[src/rtl/data_ram_win_ctrl_if.sv]
// Bus between the input byte stream / downstream MAC stage and the shift-window
// RAM sequencer. The slave side is the controller; the master side drives it.
interface data_ram_win_ctrl_if #(
    parameter int DW    = 8,
    parameter int LEN_W = 16
);
    // Handshakes: a sample moves when in_valid && in_ready on a rising clk edge;
    // a window is consumed when win_valid && win_ready. Valid never waits on
    // ready, and a presented window stays put until it is consumed.
    logic             start;
    logic [LEN_W-1:0] row_len;
    logic [3:0]       stride;
    logic             in_valid;
    logic [DW-1:0]    in_data;
    logic             in_ready;
    logic             ram_wen;
    logic [DW-1:0]    ram_din;
    logic             win_valid;
    logic             win_ready;
    logic [LEN_W-1:0] win_cnt;
    logic             busy;
    logic             done;
    logic [2:0]       dbg_state;

    modport master (
        output start, row_len, stride, in_valid, in_data, win_ready,
        input  in_ready, ram_wen, ram_din, win_valid, win_cnt, busy, done, dbg_state
    );

    modport slave (
        input  start, row_len, stride, in_valid, in_data, win_ready,
        output in_ready, ram_wen, ram_din, win_valid, win_cnt, busy, done, dbg_state
    );
endinterface

[src/rtl/data_ram_win_ctrl.sv]
// Sequencer for the shift-window data RAM: fills the first WIN-byte window of a
// row, then slides it by stride per window and presents each stable window.
module data_ram_win_ctrl #(
    parameter int WIN   = 19,
    parameter int DW    = 8,
    parameter int LEN_W = 16
) (
    input  logic               clk,
    input  logic               rst,
    data_ram_win_ctrl_if.slave bus
);
    localparam int PH_W = ($clog2(WIN + 1) > 4) ? $clog2(WIN + 1) : 4;
    localparam logic [PH_W-1:0] PH_WIN_LAST = PH_W'(WIN - 1);

    typedef enum logic [2:0] {
        S_IDLE  = 3'd0,
        S_FILL  = 3'd1,
        S_WAIT  = 3'd2,
        S_SLIDE = 3'd3,
        S_DRAIN = 3'd4,
        S_DONE  = 3'd5
    } state_t;

    state_t           state, state_d;
    logic [LEN_W-1:0] row_len_q, row_len_d;
    logic [LEN_W-1:0] consumed, consumed_d;
    logic [LEN_W-1:0] win_cnt_q, win_cnt_d;
    logic [3:0]       stride_q, stride_d;
    logic [PH_W-1:0]  phase, phase_d;

    logic             fill_or_slide;
    logic             acc;
    logic [LEN_W-1:0] consumed_inc;
    logic [LEN_W:0]   next_end;
    logic [PH_W-1:0]  stride_last;
    logic [PH_W-1:0]  last_phase;

    assign fill_or_slide = (state == S_FILL) || (state == S_SLIDE);
    assign acc           = bus.in_valid && bus.in_ready;
    assign consumed_inc  = consumed + LEN_W'(1);
    // One bit wider so that consumed + stride near 2^LEN_W-1 cannot wrap.
    assign next_end      = {1'b0, consumed} + (LEN_W + 1)'(stride_q);
    assign stride_last   = PH_W'(stride_q) - PH_W'(1);
    assign last_phase    = (state == S_FILL) ? PH_WIN_LAST : stride_last;

    assign bus.in_ready  = fill_or_slide || (state == S_DRAIN);
    assign bus.ram_wen   = acc && fill_or_slide;
    assign bus.ram_din   = bus.ram_wen ? bus.in_data : '0;
    assign bus.win_valid = (state == S_WAIT);
    assign bus.win_cnt   = win_cnt_q;
    assign bus.busy      = (state != S_IDLE);
    assign bus.done      = (state == S_DONE);
    assign bus.dbg_state = state;

    always_ff @(posedge clk) begin
        if (rst) begin
            state     <= S_IDLE;
            row_len_q <= '0;
            consumed  <= '0;
            win_cnt_q <= '0;
            stride_q  <= '0;
            phase     <= '0;
        end else begin
            state     <= state_d;
            row_len_q <= row_len_d;
            consumed  <= consumed_d;
            win_cnt_q <= win_cnt_d;
            stride_q  <= stride_d;
            phase     <= phase_d;
        end
    end

    always_comb begin
        state_d    = state;
        row_len_d  = row_len_q;
        consumed_d = consumed;
        win_cnt_d  = win_cnt_q;
        stride_d   = stride_q;
        phase_d    = phase;

        case (state)
            S_IDLE: begin
                if (bus.start) begin
                    row_len_d  = bus.row_len;
                    stride_d   = (bus.stride == 4'd0) ? 4'd1 : bus.stride;
                    consumed_d = '0;
                    win_cnt_d  = '0;
                    phase_d    = '0;
                    // A row shorter than one window produces nothing.
                    state_d    = (bus.row_len >= LEN_W'(WIN)) ? S_FILL : S_DONE;
                end
            end

            S_FILL, S_SLIDE: begin
                if (acc) begin
                    consumed_d = consumed_inc;
                    if (phase == last_phase) begin
                        phase_d = '0;
                        state_d = S_WAIT;
                    end else begin
                        phase_d = phase + PH_W'(1);
                    end
                end
            end

            S_WAIT: begin
                if (bus.win_ready) begin
                    win_cnt_d = win_cnt_q + LEN_W'(1);
                    if (next_end <= {1'b0, row_len_q}) begin
                        state_d = S_SLIDE;
                    end else if (consumed < row_len_q) begin
                        state_d = S_DRAIN;
                    end else begin
                        state_d = S_DONE;
                    end
                end
            end

            S_DRAIN: begin
                // Tail samples that cannot complete another window are swallowed.
                if (acc) begin
                    consumed_d = consumed_inc;
                    if (consumed_inc == row_len_q) begin
                        state_d = S_DONE;
                    end
                end
            end

            S_DONE: begin
                state_d = S_IDLE;
            end

            default: begin
                state_d = S_IDLE;
            end
        endcase
    end
endmodule
[src/flat_wrapper.sv]
// flat-port wrapper written by rule: the top's interface ports become plain ports
module data_ram_win_ctrl_flat 
#(
    parameter int WIN   = 19,
    parameter int DW    = 8,
    parameter int LEN_W = 16
)
  (clk, rst, bus_start, bus_row_len, bus_stride, bus_in_valid, bus_in_data, bus_win_ready, bus_in_ready, bus_ram_wen, bus_ram_din, bus_win_valid, bus_win_cnt, bus_busy, bus_done, bus_dbg_state);
  data_ram_win_ctrl_if #(.DW(DW), .LEN_W(LEN_W)) bus_i ();
  input  logic clk;
  input  logic rst;
  input wire logic [$bits(bus_i.start)-1:0] bus_start;
  input wire logic [$bits(bus_i.row_len)-1:0] bus_row_len;
  input wire logic [$bits(bus_i.stride)-1:0] bus_stride;
  input wire logic [$bits(bus_i.in_valid)-1:0] bus_in_valid;
  input wire logic [$bits(bus_i.in_data)-1:0] bus_in_data;
  input wire logic [$bits(bus_i.win_ready)-1:0] bus_win_ready;
  output wire logic [$bits(bus_i.in_ready)-1:0] bus_in_ready;
  output wire logic [$bits(bus_i.ram_wen)-1:0] bus_ram_wen;
  output wire logic [$bits(bus_i.ram_din)-1:0] bus_ram_din;
  output wire logic [$bits(bus_i.win_valid)-1:0] bus_win_valid;
  output wire logic [$bits(bus_i.win_cnt)-1:0] bus_win_cnt;
  output wire logic [$bits(bus_i.busy)-1:0] bus_busy;
  output wire logic [$bits(bus_i.done)-1:0] bus_done;
  output wire logic [$bits(bus_i.dbg_state)-1:0] bus_dbg_state;
  assign bus_i.start = bus_start;
  assign bus_i.row_len = bus_row_len;
  assign bus_i.stride = bus_stride;
  assign bus_i.in_valid = bus_in_valid;
  assign bus_i.in_data = bus_in_data;
  assign bus_i.win_ready = bus_win_ready;
  assign bus_in_ready = bus_i.in_ready;
  assign bus_ram_wen = bus_i.ram_wen;
  assign bus_ram_din = bus_i.ram_din;
  assign bus_win_valid = bus_i.win_valid;
  assign bus_win_cnt = bus_i.win_cnt;
  assign bus_busy = bus_i.busy;
  assign bus_done = bus_i.done;
  assign bus_dbg_state = bus_i.dbg_state;
  data_ram_win_ctrl #(.WIN(WIN), .DW(DW), .LEN_W(LEN_W)) u_core (.clk(clk), .rst(rst), .bus(bus_i));
endmodule
[config.mk]
export PLATFORM = ihp-sg13g2
export DESIGN_NAME = data_ram_win_ctrl_flat
export DESIGN_NICKNAME = d
export VERILOG_FILES = /design/src/rtl/data_ram_win_ctrl_if.sv /design/src/rtl/data_ram_win_ctrl.sv /design/src/flat_wrapper.sv
export SDC_FILE = /design/constraint.sdc
export NUM_CORES = 1
export LEC_CHECK = 0
export BUFFER_PORTS_ARGS = -buffer_cell sg13g2_buf_2
export CAP_MARGIN = 30
export CORE_MARGIN = 24
export CORE_UTILIZATION = 50
export CTS_CLUSTER_DIAMETER = 150
export DETAILED_ROUTE_END_ITERATION = 12
export HOLD_SLACK_MARGIN = 0.15
export MAX_ROUTING_LAYER = Metal4
export PLACE_DENSITY = 0.71
export SLEW_MARGIN = 20
export SYNTH_ARGS = -nofsm -noshare
export SYNTH_HDL_FRONTEND = slang
export SYNTH_SLANG_ARGS = --single-unit
[constraint.sdc]
create_clock -name clk -period 2.59 [get_ports clk]
set_input_delay 0.259 -clock clk [delete_from_list [all_inputs] [get_ports clk]]
set_output_delay 0.259 -clock clk [all_outputs]
set_load 0.02 [all_outputs]
# Word level (Yosys, flattened, before mapping)
# Index checks and enable logic that the tools add are counted.
# word_totals
regBits	60
mem_bits_rw	0
latch_bits	0
in_bits	33
word_cells	67
n_memories	0
rom_bits	0
out_inout_bits	32
# op_classes
eq_ne	14
shift	0
order_cmp	3
n_addsub	5
n_bitwise	0
n_reduce_logical	17
mux	22
n_mul	0
div_mod_pow	0
# ops
cell	n
16-bit one-hot mux with 2 select lines	2
16-bit 2-to-1 mux	3
16-bit by 1-bit adder with 16-bit output, second input constant	2
3-bit 2-to-1 mux	8
5-bit 2-to-1 mux	4
16-bit by 4-bit adder with 17-bit output	1
17-bit by 16-bit <= comparator with 1-bit output	1
16-bit equality test	1
16-bit by 5-bit greater-or-equal comparator with 1-bit output, second input constant	1
16-bit < comparator	1
3-bit one-hot mux with 4 select lines	1
5-bit one-hot mux with 2 select lines	1
3-bit AND reduction	3
8-bit 2-to-1 mux	1
2-bit by 1-bit != test with 1-bit output, second input constant	4
3-bit by 2-bit equality test with 1-bit output, second input constant	2
3-bit equality test, second input constant	2
2-bit != test, second input constant	3
6-bit AND reduction	1
2-bit nonzero test	3
5-bit by 1-bit adder with 5-bit output, second input constant	1
5-bit equality test	1
4-bit by 1-bit subtractor with 5-bit output, second input constant	1
4-bit zero test	1
other kinds (10)	12

# Longest topological paths before layout
# Gate-level depths: netlist of the first run.
# logic_depth
word_depth	6
ltp_mapped	13
mapped_depth_nobuf	10

# Worst setup path after synthesis of the first run
# No wires, ideal clock.
# synth_path
kind	reg2reg
startpoint	register u_core.state[1] (netlist: u_core.bus.dbg_state[1])
endpoint	register u_core.win_cnt_q[15] (netlist: u_core.bus.win_cnt[15])
setup_time_ns	0.120
required_time_ns	2.470
path_stages_with_launch	14
n_path_buf	3
setup_slack_ns	0.696
synth_period_minus_slack_ns	1.894
arrival_time_ns	1.773
path_cell_list	dfrbpq_1 > buf_8 > mux2_2 > and3_1 > buf_2 > nand3_1 > nor2_2 > and3_2 > and4_1 > and4_1 > buf_2 > nand4_1 > xor2_1 > nor2_2
# synth_via
elab_chain_cells	3
word_cells_on_any_way	7
cone_classes	eq/ne (3); mux (1); reduce/logical (3)
# synth_rtl
item	line_no	source
from (decl)	data_ram_win_ctrl.sv:24	state_t state, state_d;
from (signal assigned)	data_ram_win_ctrl.sv:64	state <= state_d;
3-bit by 2-bit equality test with 1-bit output or 3-bit zero test (tied branches)	data_ram_win_ctrl.sv:81	case (state)
2-bit != test (no source line) or 2-bit nonzero test (tied branches)	n/a	
3-bit AND reduction (no source line)	n/a	
to (signal assigned)	data_ram_win_ctrl.sv:67	win_cnt_q <= win_cnt_d;
to (decl)	data_ram_win_ctrl.sv:27	logic [LEN_W-1:0] win_cnt_q, win_cnt_d;
# Parallel ways exist; a longest one is shown, timed or not.
# A chain may end at the register's enable or synchronous reset.

# Worst setup path in the final report of the first run
# layout_path
startpoint	register u_core.consumed[2]
endpoint	register u_core.state[0] (netlist: u_core.bus.dbg_state[0])
# layout_via
elab_chain_cells	5
word_cells_on_any_way	11
cone_classes	add/sub (2); order compare (2); eq/ne (2); mux (4); reduce/logical (1)
# layout_rtl
item	line_no	source
from (decl)	data_ram_win_ctrl.sv:26	logic [LEN_W-1:0] consumed, consumed_d;
from (signal assigned)	data_ram_win_ctrl.sv:66	consumed <= consumed_d;
16-bit by 4-bit adder with 17-bit output or 16-bit < comparator (tied branches)	data_ram_win_ctrl.sv:42, data_ram_win_ctrl.sv:111	
17-bit by 16-bit <= comparator with 1-bit output or 1-bit 2-to-1 mux (tied branches)	data_ram_win_ctrl.sv:109, data_ram_win_ctrl.sv:111	
3-bit 2-to-1 mux	data_ram_win_ctrl.sv:109	if (next_end <= {1'b0, row_len_q}) begin
3-bit 2-to-1 mux	data_ram_win_ctrl.sv:107	if (bus.win_ready) begin
3-bit one-hot mux with 4 select lines	data_ram_win_ctrl.sv:81	
# Parallel ways exist; a longest one is shown, timed or not. The select of a mux whose other input is x is not followed.

==> results of run 1 <==
[where the power goes]
part	switching, W	internal, W	total, W
combinational	0.000498	0.000333	0.000831
clock	0.000283	0.000468	0.000751
sequential	0.0000682	0.00136	0.00143
total	0.000849	0.00216	0.00301
[synth_stat cells (all sizes together) (6+ instances only)]
cell and n:
a221oi 7, and2 21, nand3 21, inv 27
a21o 11, dfrbpq 60, xor2 18, xnor2 22
nor4 9, nor2 74, nor3 31, nand2 82
or2 8, and4 6, a22oi 12, nand4 16
a21oi 53, nand2b 25, buf 49, nor2b 20
mux2 7, o21ai 42
[repair_timing]
| action | CTS | global route |
|---|---|---|
| endpoints found under the setup margin | 0 | 0 |
| hold endpoints to repair | 21 | 0 |
| resized for setup | 0 | 0 |
| hold buffers | 21 | 0 |
[layout make-up]
type	instances	share of cell area [%]
Sequential cell	60	29.6
Multi-Input combinational cell	500	48.4
Timing Repair Buffer	122	12.0
Clock buffer	17	3.95
Tie cell	60	4.38
Inverter	27	1.48
Clock inverter	4	0.219
[worst min-delay path: cells and delay by family]
family | cells | cell delay, ps
compound gates | 2 | 100
buf+inv | 2 | 150
[sequential cells by signal, indices dropped and copies added (netlist names)]
signal	count
u_core.bus.win_cnt	16
u_core.consumed	16
u_core.row_len_q	16
u_core.phase	5
u_core.stride_q	4
u_core.bus.dbg_state	3
[metrics by stage]
stage                     area (um2)  hold WS [ps]  total power [W]
final                           9930           232          0.00301
after floorplan                 8720           295          0.00202
after CTS                       9930           223          0.00302
after global routing            9930           250          0.00317
after global placement          9180           289          0.00223
after detailed placement        9180           291          0.00224
[layout by cell type (no fill, tap or decap), drive strengths merged, types with 22 or more instances in the layout]
master    n
tiehi    60
inv      31
xnor2    22
nand2b   25
nand2    82
dfrbpq   60
a21oi    53
nor3     31
nor2     74
buf     118
o21ai    42
[logic make-up after synthesis]
logic type	synth area share [%]
XOR/XNOR	7.01
AO/OA/AOI/OAI	14.9
AND/OR/NAND/NOR	34.5
buffers and inverters	6.48
other	0.0876
flip-flops	35.5
multiplexers	1.55
[path summary, 6_finish.rpt]
kind              cells past startpoint                              endpoint  slack (ps)                                from
hold reg to reg                       2    u_core.bus.win_cnt[0]$_SDFFE_PP0P_         300  u_core.bus.win_cnt[0]$_SDFFE_PP0P_
hold / removal                        4  u_core.bus.dbg_state[0]$_SDFFE_PP0P_         230                                 rst
setup reg to reg                     11  u_core.bus.dbg_state[0]$_SDFFE_PP0P_         320     u_core.consumed[2]$_SDFFE_PP0P_
setup / recovery                     11  u_core.bus.dbg_state[0]$_SDFFE_PP0P_         320     u_core.consumed[2]$_SDFFE_PP0P_
[layer usage]
layer / GRT usage (%) / vias to the layer above / wire length [um] / share of wire, %
Metal1: - / 2451 / - / -
Metal2: 21.4 / 2141 / 10300 / 56
Metal3: 11.9 / 136 / 7540 / 41
Metal4: 0.101 / 0 / 727 / 3.9
Metal5: - / - / 0 / 0
==> flow_summary.toml, run 1 <==
[placed_design]
pre_cts_ws_ps = 402
io_buffers = 64
gp_congestion = 0.612
hpwl_mm = 15.0
post-place-cells = 748

[timing]
final_max_slew_viol_count = 0
worstMarginPinSlew_ps = 357
grt_setup_unrepaired = "false"
setup_violations = 0
timing.fmax_mhz = 441
hold_violations = 0
period_share_pct = 87.5
finalClockSkew_ps = 6.82
maxSlewHeadroom_pct = 85.8
setup_ws_ps = 325
tns_ps = 0
timing.final.crit_period_ps = 2270
drv_fanout = 1

[grt]
antenna_found_initial = 0
grt_pass1_vias = 4593
track_usage_pct = 11.2
grt_pass1_wl_mm = 29.2
grt_max_degree = 17
overflow = 0

[routing]
drtIter0Drc = 236
ant_nets = 0
via_count = 4728
viasPerCell = 5.98
drc = 0
wl_per_cell_um = 23.5
drt-total-wl_mm = 18.6
drt_pass1_iterations = 4

[die]
die_y_um = 177
num_rows = 33
core_mm2 = 0.0160
ios = 65
dieArea_mm2 = 0.0312
fp.dieW_um = 177
nWellTaps = 0
initial_core_util_pct = 51.7

[layout]
multi_input_area_mm2 = 0.00480
nFillCells = 894
layout.cells.non_filler = 790
area_growth_pct = 19.8
nets = 821
seq_area_mm2 = 0.00294
utilization_pct = 61.9
num_antenna_cells = 0
layout-drive-gt1-share_pct = 11.1

[cts]
cts_setup_buffers = 0
cts_buffers = 17
clock_path_buffers = 2
clkTransAtPathRegs_ps = 30
clkSinkCount = 60
htreeDepth = 4
clk_latency_ps = 320
clockRootBuffer = "buf_4"
cts_tree = "done"

[critical_path]
critPathKind = "flop to flop"
crit_buf_inv = 1
slowest_delay_ps = 350
worstPathRequired_ps = 2780
crit_slowest_cell = "nand4_1"
startpoint_type = "flop"
cp_top_family = "simple AND/OR/NAND/NOR gates"
critPathMaxFanout = 7
arrival_ps = 2460
cp_cell_sequence = "buf_1, nand4_1, nor3_1, nand2_1, xor2_1, nand4_1, nor4_1, mux2_1, and3_1, o21ai_1, o21ai_1"
endpoint_kind = "flop"

[synthesis]
yosysSeqAreaShare_pct = 35.5
yosysWarnings = 1
yosys.area.top_type = "dfrbpq_1"
synth_top_area_share_pct = 35.5
avgSynthCellArea_um2 = 13.0
ys.flop_type = "dfrbpq_1"
syn_area_mm2 = 0.00829
syn_inst = 637
ys_top_cells_by_area = "dfrbpq_1 35%, nand2_1 7.2%, nor2_1 6.3%"
synth-seq-cells = 60
synth_cell_types = 34

[run_status]
violations = "fanout limit"
status = "finished with violations"

[power]
cellPowerDensity_mw_per_mm2 = 303
irDropWorstVdd_mv = 4.11
leakagePower_nw = 424

[worst_hold_path]
min_path_type = "input port to flop"

[flow_run]
cap_violations = 0
(Power assumes the default switching activity.)
==> inputs of run 2 (changes only) <==
--- a/config.mk
+++ b/config.mk
@@ -9,7 +9,7 @@
 export CAP_MARGIN = 30
 export CORE_MARGIN = 24
 export CORE_UTILIZATION = 50
-export CTS_CLUSTER_DIAMETER = 150
+export CTS_CLUSTER_DIAMETER = 60
 export DETAILED_ROUTE_END_ITERATION = 12
 export HOLD_SLACK_MARGIN = 0.15
 export MAX_ROUTING_LAYER = Metal4
==> constraint.sdc (replaced) <==
create_clock -name clk -period 2.6 [get_ports clk]
set_input_delay 0.26 -clock clk [delete_from_list [all_inputs] [get_ports clk]]
set_output_delay 0.26 -clock clk [all_outputs]
set_load 0.02 [all_outputs]
==> run 2 against run 1 <==
The run still ends with fanout limit unresolved. Sequential cell count is the same. Register-to-register slack gained 80 ps. Critical path depth did not move. Total power is 0.53% lower. Sequential share of layout area rose by 0.098 points. Worst hold slack got worse by 63 ps. Cell count is 0.25% lower. Routed wire length up 0.33%. Largest cell class unchanged. Largest power group unchanged.
==> flow_summary.toml, run 2 (synthesis results as in run 1) <==
[routing]
drc = 0
drt-total-wl_mm = 18.6
wl_per_cell_um = 23.7
drt_pass1_iterations = 4
viasPerCell = 6.02
drtIter0Drc = 300
via_count = 4740
ant_nets = 0

[cts]
clkTransAtPathRegs_ps = 30
cts_buffers = 17
clk_latency_ps = 330
cts_resized = 0
htreeDepth = 4
cts_tree = "done"
clockRootBuffer = "buf_4"
clock_path_buffers = 2
clkSinkCount = 60

[critical_path]
crit_buf_inv = 1
arrival_ps = 2390
cp_top_family = "simple AND/OR/NAND/NOR gates"
startpoint_type = "flop"
cp_cell_sequence = "buf_1, nand4_1, nor3_1, nand2_1, xor2_1, nand4_1, nor4_1, mux2_1, and3_1, o21ai_1, o21ai_1"
critPathMaxFanout = 7
critPathKind = "flop to flop"
crit_slowest_cell = "nor3_1"
worstPathRequired_ps = 2800
slowest_delay_ps = 340
endpoint_kind = "flop"

[timing]
hold_slack_ps = 168
period_share_pct = 84.3
grt_setup_unrepaired = "false"
drv_fanout = 1
worstMarginPinSlew_ps = 318
setup_violations = 0
maxSlewHeadroom_pct = 87.3
timing.fmax_mhz = 456
tns_ps = 0
hold_violations = 0
final_max_slew_viol_count = 0
finalClockSkew_ps = 5.64
setup_ws_ps = 407
timing.final.crit_period_ps = 2190

[die]
num_rows = 33
core_mm2 = 0.0160
fp.dieW_um = 177
dieArea_mm2 = 0.0312
die_y_um = 177
ios = 65
initial_core_util_pct = 51.7
nWellTaps = 0

[placed_design]
gp_congestion = 0.612
hpwl_mm = 15.2
io_buffers = 64
pre_cts_ws_ps = 439

[layout]
nFillCells = 913
utilization_pct = 61.7
layout_commonest_cell = "nand2_1"
layout-drive-gt1-share_pct = 11.2
multi_input_area_mm2 = 0.00480
seq_area_mm2 = 0.00294
area_growth_pct = 19.4
num_antenna_cells = 0
final_cell_mix = "82 x nand2_1, 72 x nor2_1, 64 x buf_2, 60 x dfrbpq_1, 60 x tiehi"
nets = 819

[grt]
metal3_usage_pct = 12.0
use_metal2_pct = 21.5
grt_pass1_wl_mm = 29.3
overflow = 0
grt_max_degree = 17
antenna_found_initial = 0
grt_pass1_vias = 4630
track_usage_pct = 11.2
grt_util_metal4_pct = 0
top_usage_layer = "Metal2"

[power]
cellPowerDensity_mw_per_mm2 = 303
irDropWorstVdd_mv = 5.03
leakagePower_nw = 424
total_power_w = 0.00299

[worst_hold_path]
min_path_type = "input port to flop"

[flow_run]
cap_violations = 0

[run_status]
violations = "fanout limit"
status = "finished with violations"
==> run 2: path summary, 6_finish.rpt <==
path / from / end / slack [ps] / depth (start not counted)
max: u_core.consumed[2]$_SDFFE_PP0P_ / u_core.bus.dbg_state[0]$_SDFFE_PP0P_ / 410 / 11
min: bus_row_len[9] / u_core.row_len_q[9]$_SDFFE_PP0P_ / 170 / 3
max reg2reg: u_core.consumed[2]$_SDFFE_PP0P_ / u_core.bus.dbg_state[0]$_SDFFE_PP0P_ / 410 / 11
min reg2reg: u_core.bus.win_cnt[0]$_SDFFE_PP0P_ / u_core.bus.win_cnt[0]$_SDFFE_PP0P_ / 310 / 2
==> run 2: per-layer routing <==
metal	routed length, um	vias to the layer above
Metal5	0	-
Metal4	811	0
Metal3	7420	172
Metal2	10400	2129
Metal1	-	2439
==> run 2: layout make-up <==
cell class | count | area share (%)
sequential | 60 | 29.7
tie | 60 | 4.40
timing repair buffer | 120 | 11.7
clock inverter | 4 | 0.220
multi-input combinational | 500 | 48.5
inverter | 27 | 1.48
clock buffer | 17 | 3.96
==> run 2: report_power, final <==
part | switching [W] | internal (W) | total (W)
Clock | 0.000274 | 0.000467 | 0.000741
Combinational | 0.000503 | 0.000330 | 0.000833
Sequential | 0.0000657 | 0.00135 | 0.00142
Total | 0.000842 | 0.00215 | 0.00299
==> run 2: repair_timing <==
action	in CTS	in global routing
hold endpoints to repair	19	0
setup buffers	0	0
hold buffers	19	0
==> run 2: through the flow <==
step                instance area, um2  std cells
floorplan                         8720        696
finish                            9900        788
CTS                               9900        788
global route                      9900        788
detailed placement                9180        748
global placement                  9180        748
==> run 2: worst min-delay path, cell delays in order <==
cell	delay (ps)
buf_2	70
nand2_1	60
a21oi_1	60
